### src/rtl/sram_sequencer.sv
// Converts a single-cycle valid/ready request into a multi-phase async SRAM bus cycle
// (setup / access / hold), with every SRAM-side control driven straight from a flop.
module sram_sequencer #(
  parameter int SETUP_CYC  = 1,
  parameter int ACCESS_CYC = 2,
  parameter int HOLD_CYC   = 1
) (
  input  logic        clk,
  input  logic        rst,
  input  logic        reqValid,
  output logic        reqReady,
  input  logic        reqWr,
  input  logic [17:0] reqAddr,
  input  logic [15:0] reqData,
  input  logic [1:0]  reqMask,
  output logic        rspValid,
  output logic [15:0] rspData,
  output logic [17:0] sramAddr,
  output logic [15:0] dqOut,
  output logic        dqOe,
  input  logic [15:0] dqIn,
  output logic        sramCeN,
  output logic        sramWeN,
  output logic        sramOeN,
  output logic        sramUbN,
  output logic        sramLbN
);

  typedef enum logic [1:0] {IDLE, SETUP, ACCESS, HOLD} state_t;

  // Phase counter reload values: each phase counts N-1 down to 0.
  localparam logic [3:0] SETUP_LD  = 4'(SETUP_CYC - 1);
  localparam logic [3:0] ACCESS_LD = 4'(ACCESS_CYC - 1);
  localparam logic [3:0] HOLD_LD   = 4'(HOLD_CYC - 1);

  state_t     state;
  logic [3:0] phase_cnt;
  logic       lat_wr;
  logic [1:0] lat_mask;

  assign reqReady = (state == IDLE) && !rst;

  // sramAddr and dqOut double as the latched request address/data.
  always_ff @(posedge clk) begin
    if (rst) begin
      state     <= IDLE;
      phase_cnt <= 4'd0;
      lat_wr    <= 1'b0;
      lat_mask  <= 2'b00;
      sramCeN   <= 1'b1;
      sramWeN   <= 1'b1;
      sramOeN   <= 1'b1;
      sramUbN   <= 1'b1;
      sramLbN   <= 1'b1;
      dqOe      <= 1'b0;
      rspValid  <= 1'b0;
      sramAddr  <= 18'd0;
      dqOut     <= 16'd0;
      rspData   <= 16'd0;
    end else begin
      rspValid <= 1'b0;
      case (state)
        IDLE: begin
          if (reqValid) begin
            state     <= SETUP;
            phase_cnt <= SETUP_LD;
            lat_wr    <= reqWr;
            lat_mask  <= reqMask;
            sramAddr  <= reqAddr;
            sramCeN   <= 1'b0;
            if (reqWr) begin
              dqOe  <= 1'b1;
              dqOut <= reqData;
            end
          end
        end
        SETUP: begin
          if (phase_cnt == 4'd0) begin
            state     <= ACCESS;
            phase_cnt <= ACCESS_LD;
            if (lat_wr) begin
              sramWeN <= 1'b0;
              sramUbN <= ~lat_mask[1];
              sramLbN <= ~lat_mask[0];
            end else begin
              sramOeN <= 1'b0;
              sramUbN <= 1'b0;
              sramLbN <= 1'b0;
            end
          end else begin
            phase_cnt <= phase_cnt - 4'd1;
          end
        end
        ACCESS: begin
          if (phase_cnt == 4'd0) begin
            state     <= HOLD;
            phase_cnt <= HOLD_LD;
            sramWeN   <= 1'b1;
            sramOeN   <= 1'b1;
            sramUbN   <= 1'b1;
            sramLbN   <= 1'b1;
            if (!lat_wr) begin
              rspData  <= dqIn;
              rspValid <= 1'b1;
            end
          end else begin
            phase_cnt <= phase_cnt - 4'd1;
          end
        end
        HOLD: begin
          if (phase_cnt == 4'd0) begin
            state   <= IDLE;
            sramCeN <= 1'b1;
            dqOe    <= 1'b0;
          end else begin
            phase_cnt <= phase_cnt - 4'd1;
          end
        end
        default: state <= IDLE;
      endcase
    end
  end

endmodule

### config.mk
export PLATFORM = asap7
export DESIGN_NAME = sram_sequencer
export DESIGN_NICKNAME = d
export VERILOG_FILES = /design/src/rtl/sram_sequencer.sv
export SDC_FILE = /design/constraint.sdc
export NUM_CORES = 1
export LEC_CHECK = 0
export BUFFER_PORTS_ARGS = -buffer_cell BUFx3_ASAP7_75t_R
export CAP_MARGIN = 40
export CORE_ASPECT_RATIO = 2
export CORE_UTILIZATION = 56
export CORNER = WC
export DETAILED_ROUTE_END_ITERATION = 8
export PLACE_DENSITY_LB_ADDON = 0.2
export SLEW_MARGIN = 0
export SYNTH_ARGS = -nofsm -noshare
export SYNTH_HDL_FRONTEND = slang
export SYNTH_SLANG_ARGS = --single-unit
export TNS_END_PERCENT = 1
### constraint.sdc
# times in ps, capacitances in fF
create_clock -name clk -period 520 [get_ports clk]
set_input_delay 78 -clock clk [delete_from_list [all_inputs] [get_ports clk]]
set_output_delay 78 -clock clk [all_outputs]
set_load 2 [all_outputs]
==> results of run 1 <==
-- area by class of cell --
class / instances / area (sq um)
flip-flops and latches: 66 / 19.2
well taps: 92 / 2.68
fillers: 434 / 24.7
multi-input cells: 161 / 16.5
clock buffers: 16 / 1.82
repair buffers: 114 / 9.97
inverters: 64 / 2.81
-- logic make-up (layout without fill, tap and decap cells) --
family                 after synthesis  after routing  synth area share, %
AND/OR/NAND/NOR                     66             66                 14.2
XOR/XNOR                             1              1                0.361
buffers and inverters              123            194                 19.4
AO/OA/AOI/OAI                       94             94                 22.8
flip-flops                          66             66                 43.3
-- cell usage in the layout, fill, tap and decap left out --
cell,instances
AOI21x1,4
AND4x1,1
BUFx4,9
AO221x1,1
OA211x2,38
BUFx2,2
XOR2x2,1
AND2x4,1
AND3x1,6
BUFx4f,3
NAND3x2,2
BUFx3,114
AND2x2,4
NAND2x1,22
OR3x1,5
OAI21x1,5
DFFHQNx1,66
INVx1,63
AO21x1,15
BUFx10,2
AND4x2,1
INVx2,1
NOR2x1,3
OA21x2,31
OR2x2,21
-- worst register-to-register path, stage delays in order, from the launching register on --
cell and delay, ps:
DFFHQNx1 116, AND4x2 105, AND3x1 121, OA21x2 65
-- registers in the layout, summed over array words and instances, names as in the netlist --
signal     flops
sramWeN        1
sramCeN        1
sramUbN        1
sramAddr      18
state          2
rspData       16
phase_cnt      4
lat_wr         1
rspValid       1
dqOe           1
sramLbN        1
dqOut         16
lat_mask       2
sramOeN        1
-- final timing paths --
| path | startpoint | slack [ps] | endpoint | depth (start not counted) |
|---|---|---|---|---|
| worst min register to register | dqOe$_SDFFE_PP0P_ | 79 | dqOe$_SDFFE_PP0P_ | 1 |
| worst max-delay path | phase_cnt[0]$_SDFFE_PP0P_ | 92 | rspData[8]$_SDFFE_PP0P_ | 3 |
| worst min-delay path | rst | 19 | phase_cnt[1]$_SDFFE_PP0P_ | 2 |
| worst max register to register | phase_cnt[0]$_SDFFE_PP0P_ | 92 | rspData[8]$_SDFFE_PP0P_ | 3 |
-- power groups by stage --
stage	sequential [mW]	combinational, mW	clock [mW]
5_1_grt	0.161	0.132	0.0915
3_3_place_gp	0.165	0.124	0
3_5_place_dp	0.165	0.126	0
2_1_floorplan	0.161	0.111	0
6_report	0.160	0.125	0.0869
4_1_cts	0.161	0.126	0.0877
-- per-layer routing --
metal	up-vias	track usage [%]
M7	-	0
M3	163	17.2
M5	0	4.60
M1	1211	-
M6	0	0
M4	59	5.14
M2	1508	15.5
-- stage by stage --
stage          instance area [sq um]  hold WS (ps)  total power [mW]  setup slack [ps]
2_1_floorplan                   44.4          75.8             0.272               171
3_3_place_gp                    51.3          78.7             0.289               104
3_5_place_dp                    51.3          79.5             0.291              99.2
4_1_cts                         53.1          16.9             0.374              91.2
5_1_grt                         53.1          15.4             0.385              80.2
6_report                        53.1          19.1             0.373              92.3
==> flow_summary.yaml, run 1 <==
route:
  via_per_inst: 5.73
  route.m3.wl_um: 395
  wl_per_cell_um: 1.60
  drc_errors: 0
  wl_m2_um: 275
  firstDrtPassIters: 3
  antenna_left: 0
  vias: 2941
  wl_um: 822
  m4WireLength_um: 94
  top_layer_used: "M5"
  drt_iter0_drc: 68
power_and_ir_drop:
  p_comb_share_pct: 33.6
  ir_worst_vdd_v: 0.00159
  p_seq_share_pct: 43.1
  switchingPower_uw: 106
  powerDensity_mw_per_mm2: 7020
  clock_power_share_pct: 23.3
  swShare_pct: 28.4
  p_leak_nw: 714
  p_int_uw: 266
clock_network:
  post_cts_resized: 0
  clkSinkCount: 66
  clkLatencyLatePin_ps: 89
  clk_pin_slew_worst_paths_ps: 32
  hold_buffers: 0
  root_buffer: "BUFx4"
  cts_buffers: 9
  cts_setup_buffers: 0
  cts_tree: "done"
  cts_htree_levels: 3
  cts_buffer_depth: 2
floorplanning:
  die_h_um: 14.6
  die-area_sq_um: 121
  core_sq_um: 77.8
  die_x_um: 8.30
  num_rows: 46
  initial_core_util_pct: 57.1
  io-pin-count: 114
finish:
  fin_nets: 472
  n_antenna_cell: 0
  synthToLayoutAreaGrowth_pct: 19.6
  layout-drive-gt1-share_pct: 54.6
  final_core_util_pct: 68.2
  stdcell_count: 513
synthesis:
  avgSynthCellArea_sq_um: 0.127
  yosysTopAreaCell: "DFFHQNx1"
  ys_types: 23
  yosys_register_bits: 66
  synth_cells: 350
  synth_fp_nets: 406
  synth.most_common_cell: "DFFHQNx1"
  synth_top_area_share_pct: 43.3
  synth.area.top_cells: "DFFHQNx1 (43%), OA211x2 (10%), OA21x2 (7.1%), INVx1 (6.3%), BUFx2 (5.9%)"
  yosys-top-cells-count: "DFFHQNx1 (66), INVx1 (64), OA211x2 (38), BUFx2 (36), OA21x2 (31)"
  synthArstFlopShare_pct: 0
  yosys_warnings: 1
  ys_seq_area_share_pct: 43.3
  synth_area_sq_um: 44.4
  synthFlopType: "DFFHQNx1"
sta:
  final-setup-viol-count: 0
  period_share_pct: 82.3
  rsz0062_at_grt: "false"
  maxSlewHeadroom_pct: 27.5
  hold_viol: 0
  post-route-min-period_ps: 428
  tightestPinTransition_ps: 232
  clock_skew_ps: 6.37
  fmax_mhz: 2340
  tns_ps: 0
  maxSlewViolCount: 0
placement:
  io_buffers: 113
  gp_congestion: 0.513
  dp_cells: 497
  dp_hpwl_um: 624
grt:
  grt_pass1_wl_um: 1320
  first_global_vias: 3068
  grt_max_degree: 35
  gr-usage-all-layers_pct: 8.62
  grt_overflow: 0
critical_path:
  crit_required_ps: 587
  critPathMaxFanout: 16
  slowest_stage: "AND3x1"
  path_class: "reg -> reg"
  cp.arrival_ps: 495
  crit_chain: "AND4x2 > AND3x1 > OA21x2"
  startpoint_type: "register"
  slowest_delay_ps: 120
  cp-end-kind: "register"
  critPathBufInv: 0
  cpLargestDelayFamily: "simple AND/OR/NAND/NOR gates"
worst_hold_path:
  hold_class: "in -> reg"
status:
  status: "completed"
run:
  drv_cap: 0
(Power assumes the default switching activity.)
==> run 2: changes to the inputs <==
--- a/config.mk
+++ b/config.mk
@@ -8,7 +8,7 @@
 export BUFFER_PORTS_ARGS = -buffer_cell BUFx3_ASAP7_75t_R
 export CAP_MARGIN = 40
 export CORE_ASPECT_RATIO = 2
-export CORE_UTILIZATION = 56
+export CORE_UTILIZATION = 47
 export CORNER = WC
 export DETAILED_ROUTE_END_ITERATION = 8
 export PLACE_DENSITY_LB_ADDON = 0.2
==> constraint.sdc (replaced) <==
# times in ps, capacitances in fF
create_clock -name clk -period 370 [get_ports clk]
set_input_delay 55.5 -clock clk [delete_from_list [all_inputs] [get_ports clk]]
set_output_delay 55.5 -clock clk [all_outputs]
set_load 2 [all_outputs]
==> run 2 against run 1 <==
Against the previous run:
- hold slack got worse by 9.5 ps
- cell count grew 4.9%
- die area grew 15%
- core utilization is 8.8 points lower
- sequential share of layout area is 0.99 points lower
- combinational power rose by 50%
- first-iteration DRC count shrank 43%
- clock power is 30% higher
- routed wire length up 3.2%
- critical path depth stayed put
- critical endpoint is now reqReady
- via count is 3.0% higher
==> flow_summary.yaml, run 2 (same netlist as run 1, synthesis figures left out) <==
run:
  drv_cap: 0
critical_path:
  cp-end-kind: "primary output"
  critPathMaxFanout: 5
  slowest_delay_ps: 98
  slowest_stage: "DFFHQNx1"
  cpLargestDelayFamily: "flip-flops"
  path_class: "reg -> out"
  reg2reg_slack_ps: 29
  crit_chain: "AND2x4 > AND2x2 > BUFx3"
  critPathBufInv: 1
  crit_required_ps: 315
  cp.arrival_ps: 298
  startpoint_type: "register"
clock_network:
  cts_buffers: 9
  cts_tree: "done"
  clkLatencyLatePin_ps: 89
  cts_buffer_depth: 2
  clk_pin_slew_worst_paths_ps: 33
  clkSinkCount: 66
  cts_htree_levels: 3
  root_buffer: "BUFx4"
sta:
  clock_skew_ps: 5.60
  rsz0062_at_grt: "false"
  maxSlewHeadroom_pct: 65.3
  tightestPinTransition_ps: 111
  layout_setup_ws_ps: 17.0
  period_share_pct: 95.4
  tns_ps: 0
  final-setup-viol-count: 0
  post-route-min-period_ps: 353
  fmax_mhz: 2830
  hold_viol: 0
  maxSlewViolCount: 0
finish:
  layout_common_cells: "BUFx3 (116), DFFHQNx1 (66), INVx1 (63)"
  top_regs: "sramAddr x18, dqOut x16, rspData x16"
  multi_input_area_sq_um: 16.5
  final_core_util_pct: 59.4
  n_antenna_cell: 0
  final_cell_area_sq_um: 54.6
  largest_register: "sramAddr"
  regArea_sq_um: 19.2
  layout-drive-gt1-share_pct: 56.4
  synthToLayoutAreaGrowth_pct: 22.9
  final_common_cell: "BUFx3"
  n_fill_cell: 490
  largest_reg_flops: 18
  fin_nets: 490
placement:
  gp_congestion: 0.544
  io_buffers: 113
  dp_slack_ps: 13.3
  placed_area_sq_um: 52.6
  dp_hpwl_um: 650
route:
  wl_per_cell_um: 1.58
  antenna_left: 0
  route.m3.wl_um: 401
  vias: 3030
  m4WireLength_um: 91
  wl_m2_um: 290
  drt_iter0_drc: 39
  wl_um: 848
  via_per_inst: 5.63
  drc_errors: 0
  firstDrtPassIters: 4
grt:
  first_global_vias: 2992
  grt_max_degree: 35
  grt_pass1_wl_um: 1360
  gr-usage-all-layers_pct: 7.74
  grt_overflow: 0
floorplanning:
  initial_core_util_pct: 48.3
  die_h_um: 15.7
  die_x_um: 8.87
  io-pin-count: 114
  die-area_sq_um: 140
  num_rows: 50
  core_sq_um: 91.9
status:
  status: "completed"
power_and_ir_drop:
  p_comb_share_pct: 35.9
  clock_power_share_pct: 21.7
  switchingPower_uw: 151
  ir_worst_vdd_v: 0.00200
  finalPower_uw: 521
  p_leak_nw: 737
  powerDensity_mw_per_mm2: 9550
  swShare_pct: 28.9
  p_int_uw: 369
  p_seq_share_pct: 42.4
worst_hold_path:
  hold_class: "in -> reg"
==> run 2: cell count changes in the layout (fill, tap and decap cells not counted) <==
cell,change
BUFx10,-1
BUFx2,+13
BUFx3,+2
BUFx5,+1
BUFx6f,+1
INVx3,+1
==> run 2: path summary, 6_finish.rpt <==
kind / from / endpoint / depth (start not counted)
setup / recovery: state[1]$_SDFFE_PP0P_ / reqReady / 3
hold / removal: reqAddr[2] / sramAddr[2]$_SDFFE_PP0P_ / 2
setup reg to reg: state[1]$_SDFFE_PP0P_ / phase_cnt[3]$_SDFFE_PP0P_ / 6
hold reg to reg: dqOe$_SDFFE_PP0P_ / dqOe$_SDFFE_PP0P_ / 1
==> run 2: worst reg2reg max path, delay by kind of cell, from the launching register on <==
| family | cells | stage delay [ps] |
|---|---|---|
| and+or+nand+nor | 2 | 71 |
| AOI/OAI and AO/OA | 1 | 41 |
| DFF | 1 | 98 |
| buffers and inverters | 3 | 112 |
==> run 2: metrics by stage <==
| step | hold slack, ps | cells |
|---|---|---|
| 5_1_grt | 2.98 | 538 |
| 2_1_floorplan | 75.8 | 350 |
| 4_1_cts | 7.77 | 538 |
| 3_3_place_gp | 78.8 | 519 |
| 6_report | 9.59 | 538 |
| 3_5_place_dp | 80.3 | 519 |
==> run 2: area by class of cell <==
class,count,area share [%]
inverters,64,5.16
repair buffers,132,20.9
clock buffers,14,2.83
flip-flops and latches,66,35.3
well taps,100,5.34
multi-input cells,161,30.3
clock inverters,1,0.134
==> run 2: routing by layer <==
| layer | vias up | track usage [%] |
|---|---|---|
| M7 | - | 0 |
| M6 | 0 | 0 |
| M5 | 2 | 4.76 |
| M4 | 70 | 4.09 |
| M3 | 179 | 15.1 |
| M2 | 1533 | 14.3 |
| M1 | 1246 | - |
==> run 2: timing repair <==
| item | CTS | global route |
|---|---|---|
| setup buffers | 3 | 0 |
| endpoints found under the hold margin | 3 | 0 |
| setup endpoints to repair | 1 | 0 |
| hold buffers | 1 | 0 |
| gates resized for setup | 0 | 0 |
==> run 2: power groups by stage <==
| stage | Clock (mW) | Combinational [mW] | Sequential (mW) |
|---|---|---|---|
| 3_3_place_gp | 0 | 0.183 | 0.229 |
| 5_1_grt | 0.120 | 0.197 | 0.222 |
| 6_report | 0.113 | 0.187 | 0.221 |
| 3_5_place_dp | 0 | 0.184 | 0.229 |
| 2_1_floorplan | 0 | 0.155 | 0.227 |
| 4_1_cts | 0.115 | 0.189 | 0.221 |
==> run 3: changes to the inputs <==
--- a/config.mk
+++ b/config.mk
@@ -5,7 +5,7 @@
 export SDC_FILE = /design/constraint.sdc
 export NUM_CORES = 1
 export LEC_CHECK = 0
-export BUFFER_PORTS_ARGS = -buffer_cell BUFx3_ASAP7_75t_R
+export BUFFER_PORTS_ARGS = -buffer_cell BUFx2_ASAP7_75t_R
 export CAP_MARGIN = 40
 export CORE_ASPECT_RATIO = 2
 export CORE_UTILIZATION = 47
==> run 3 against run 2 <==
Against the previous run:
- worst setup slack worse by 2.5 ps
- sequential share of layout area up 0.83 points
- core utilization down 1.4 points
- clock power up 15%
- fmax down 0.71%
- global-route usage about the same
- clock-buffer cell count unchanged
- first-iteration DRC count up 23%
- combinational power down 5%
==> flow_summary.yaml, run 3 (same netlist as run 1, synthesis figures left out) <==
finish:
  layout-drive-gt1-share_pct: 56.5
  n_fill_cell: 536
  synthToLayoutAreaGrowth_pct: 20.1
  regArea_sq_um: 19.2
  layout_common_cells: "BUFx2 (130), DFFHQNx1 (66), INVx1 (63)"
  largest_reg_flops: 18
  n_antenna_cell: 0
  fin_nets: 492
  largest_register: "sramAddr"
  top_regs: "sramAddr x18, dqOut x16, rspData x16"
  final_common_cell: "BUFx2"
  multi_input_area_sq_um: 16.5
clock_network:
  clk_pin_slew_worst_paths_ps: 31
  root_buffer: "BUFx4"
  hold_buffers: 0
  cts_tree: "done"
  clkSinkCount: 66
  cts_buffers: 9
  clkLatencyLatePin_ps: 89
  cts_buffer_depth: 2
  cts_htree_levels: 3
critical_path:
  startpoint: "state[1]$_SDFFE_PP0P_"
  r2r-end: "sramAddr[15]$_SDFFE_PP0P_"
  crit_required_ps: 439
  reg2reg_slack_ps: 14
  cp.arrival_ps: 425
  startpoint_type: "register"
  cp_common_cell: "BUFx2"
  crit_end: "sramAddr[15]$_SDFFE_PP0P_"
  cp-end-kind: "register"
  critPathMaxFanout: 12
  crit_chain: "BUFx2 > AND3x1 > BUFx2 > OR2x2 > OA211x2"
  slowest_delay_ps: 100
  regToRegStartpoint: "state[1]$_SDFFE_PP0P_"
  path_class: "reg -> reg"
  r2r_cells: 5
  slowest_stage: "DFFHQNx1"
grt:
  first_global_vias: 2972
  grt_max_degree: 35
  grt_use_m4_pct: 4.59
  grt_overflow: 0
  grt_util_m2_pct: 14.1
  use_m3_pct: 15.0
  gr-usage-all-layers_pct: 7.75
  grt_pass1_wl_um: 1340
  grt-busiest-layer: "M3"
sta:
  maxSlewViolCount: 0
  rsz0062_at_grt: "false"
  fmax_mhz: 2810
  final-setup-viol-count: 0
  hold_viol: 0
  tightestPinTransition_ps: 107
  tns_ps: 0
  maxSlewHeadroom_pct: 66.6
  post-route-min-period_ps: 356
  hold_slack_ps: 8.49
  layout_setup_ws_ps: 14.4
  period_share_pct: 96.1
  clock_skew_ps: 5.54
floorplanning:
  num_rows: 50
  die_x_um: 8.87
  core_sq_um: 91.9
  io-pin-count: 114
  initial_core_util_pct: 48.3
  die-area_sq_um: 140
  die_h_um: 15.7
power_and_ir_drop:
  powerDensity_mw_per_mm2: 9900
  p_leak_nw: 670
  ir_worst_vdd_v: 0.00270
status:
  status: "completed"
worst_hold_path:
  hold_class: "in -> reg"
route:
  firstDrtPassIters: 4
  wl_um: 848
  wl_per_cell_um: 1.57
  drc_errors: 0
  via_per_inst: 5.58
  drt_iter0_drc: 48
  vias: 3008
  antenna_left: 0
placement:
  dp_hpwl_um: 661
  io_buffers: 113
  gp_congestion: 0.547
  dp_slack_ps: 25.2
run:
  drv_cap: 0
[run 3: cell types whose count changed in the layout (fill, tap and decap cells not counted), sizes merged]
cell	change
BUF	+2
INV	-1
[run 3: power by group]
part	leakage, nW	switching (mW)	total [mW]	internal, mW
logic	454	0.0849	0.177	0.0914
registers	182	0.0103	0.221	0.211
clock network	34.7	0.0542	0.130	0.0756
[run 3: how the worst min path moves through the flow]
| stage | startpoint | end | slack [ps] | cells after the start |
|---|---|---|---|---|
| 2_1_floorplan | dqOe$_SDFFE_PP0P_ | dqOe$_SDFFE_PP0P_ | 76 | 1 |
| 3_3_place_gp | dqOe$_SDFFE_PP0P_ | dqOe$_SDFFE_PP0P_ | 79 | 1 |
| 3_5_place_dp | dqOe$_SDFFE_PP0P_ | dqOe$_SDFFE_PP0P_ | 80 | 1 |
| 4_1_cts | rst | phase_cnt[1]$_SDFFE_PP0P_ | 7 | 2 |
| 5_1_grt | reqAddr[12] | sramAddr[12]$_SDFFE_PP0P_ | 5 | 2 |
| 6_report | rst | phase_cnt[1]$_SDFFE_PP0P_ | 8 | 2 |
[run 3: cell type report]
class,instances,share of cell area (%)
Tap cell,100,5.47
Inverter,64,5.28
Timing Repair Buffer,134,18.5
Multi-Input combinational cell,161,31.0
Clock buffer,14,3.58
Sequential cell,66,36.1
[run 3: timing repair]
| item | 4_1_cts | 5_1_grt |
|---|---|---|
| setup endpoints to repair | 1 | 1 |
| setup buffers | 2 | 2 |
| pin swaps | 0 | 1 |
| resized for setup | 0 | 1 |
[run 3: per-stage QoR]
stage	total power [mW]	util, %	instances	area (sq um)
final	0.528	58.0	539	53.3
after global routing	0.546	58.0	539	53.3
after CTS	0.530	57.9	537	53.2
after detailed placement	0.402	55.6	521	51.1
after global placement	0.400	55.6	521	51.1
after floorplan	0.382	-	350	44.4
[run 3: critical path, delay by kind of cell, from the launching register on]
kind	cells	cell delay [ps]
compound gates	1	38
buf+inv	2	104
flops	1	100
simple gates	2	92
[run 3: routing by layer]
layer / wire length [um] / vias to the layer above
M6: 0 / 0
M3: 390 / 175
M2: 293 / 1520
M4: 93 / 62
M7: 0 / -
M1: - / 1249
M5: 70 / 2
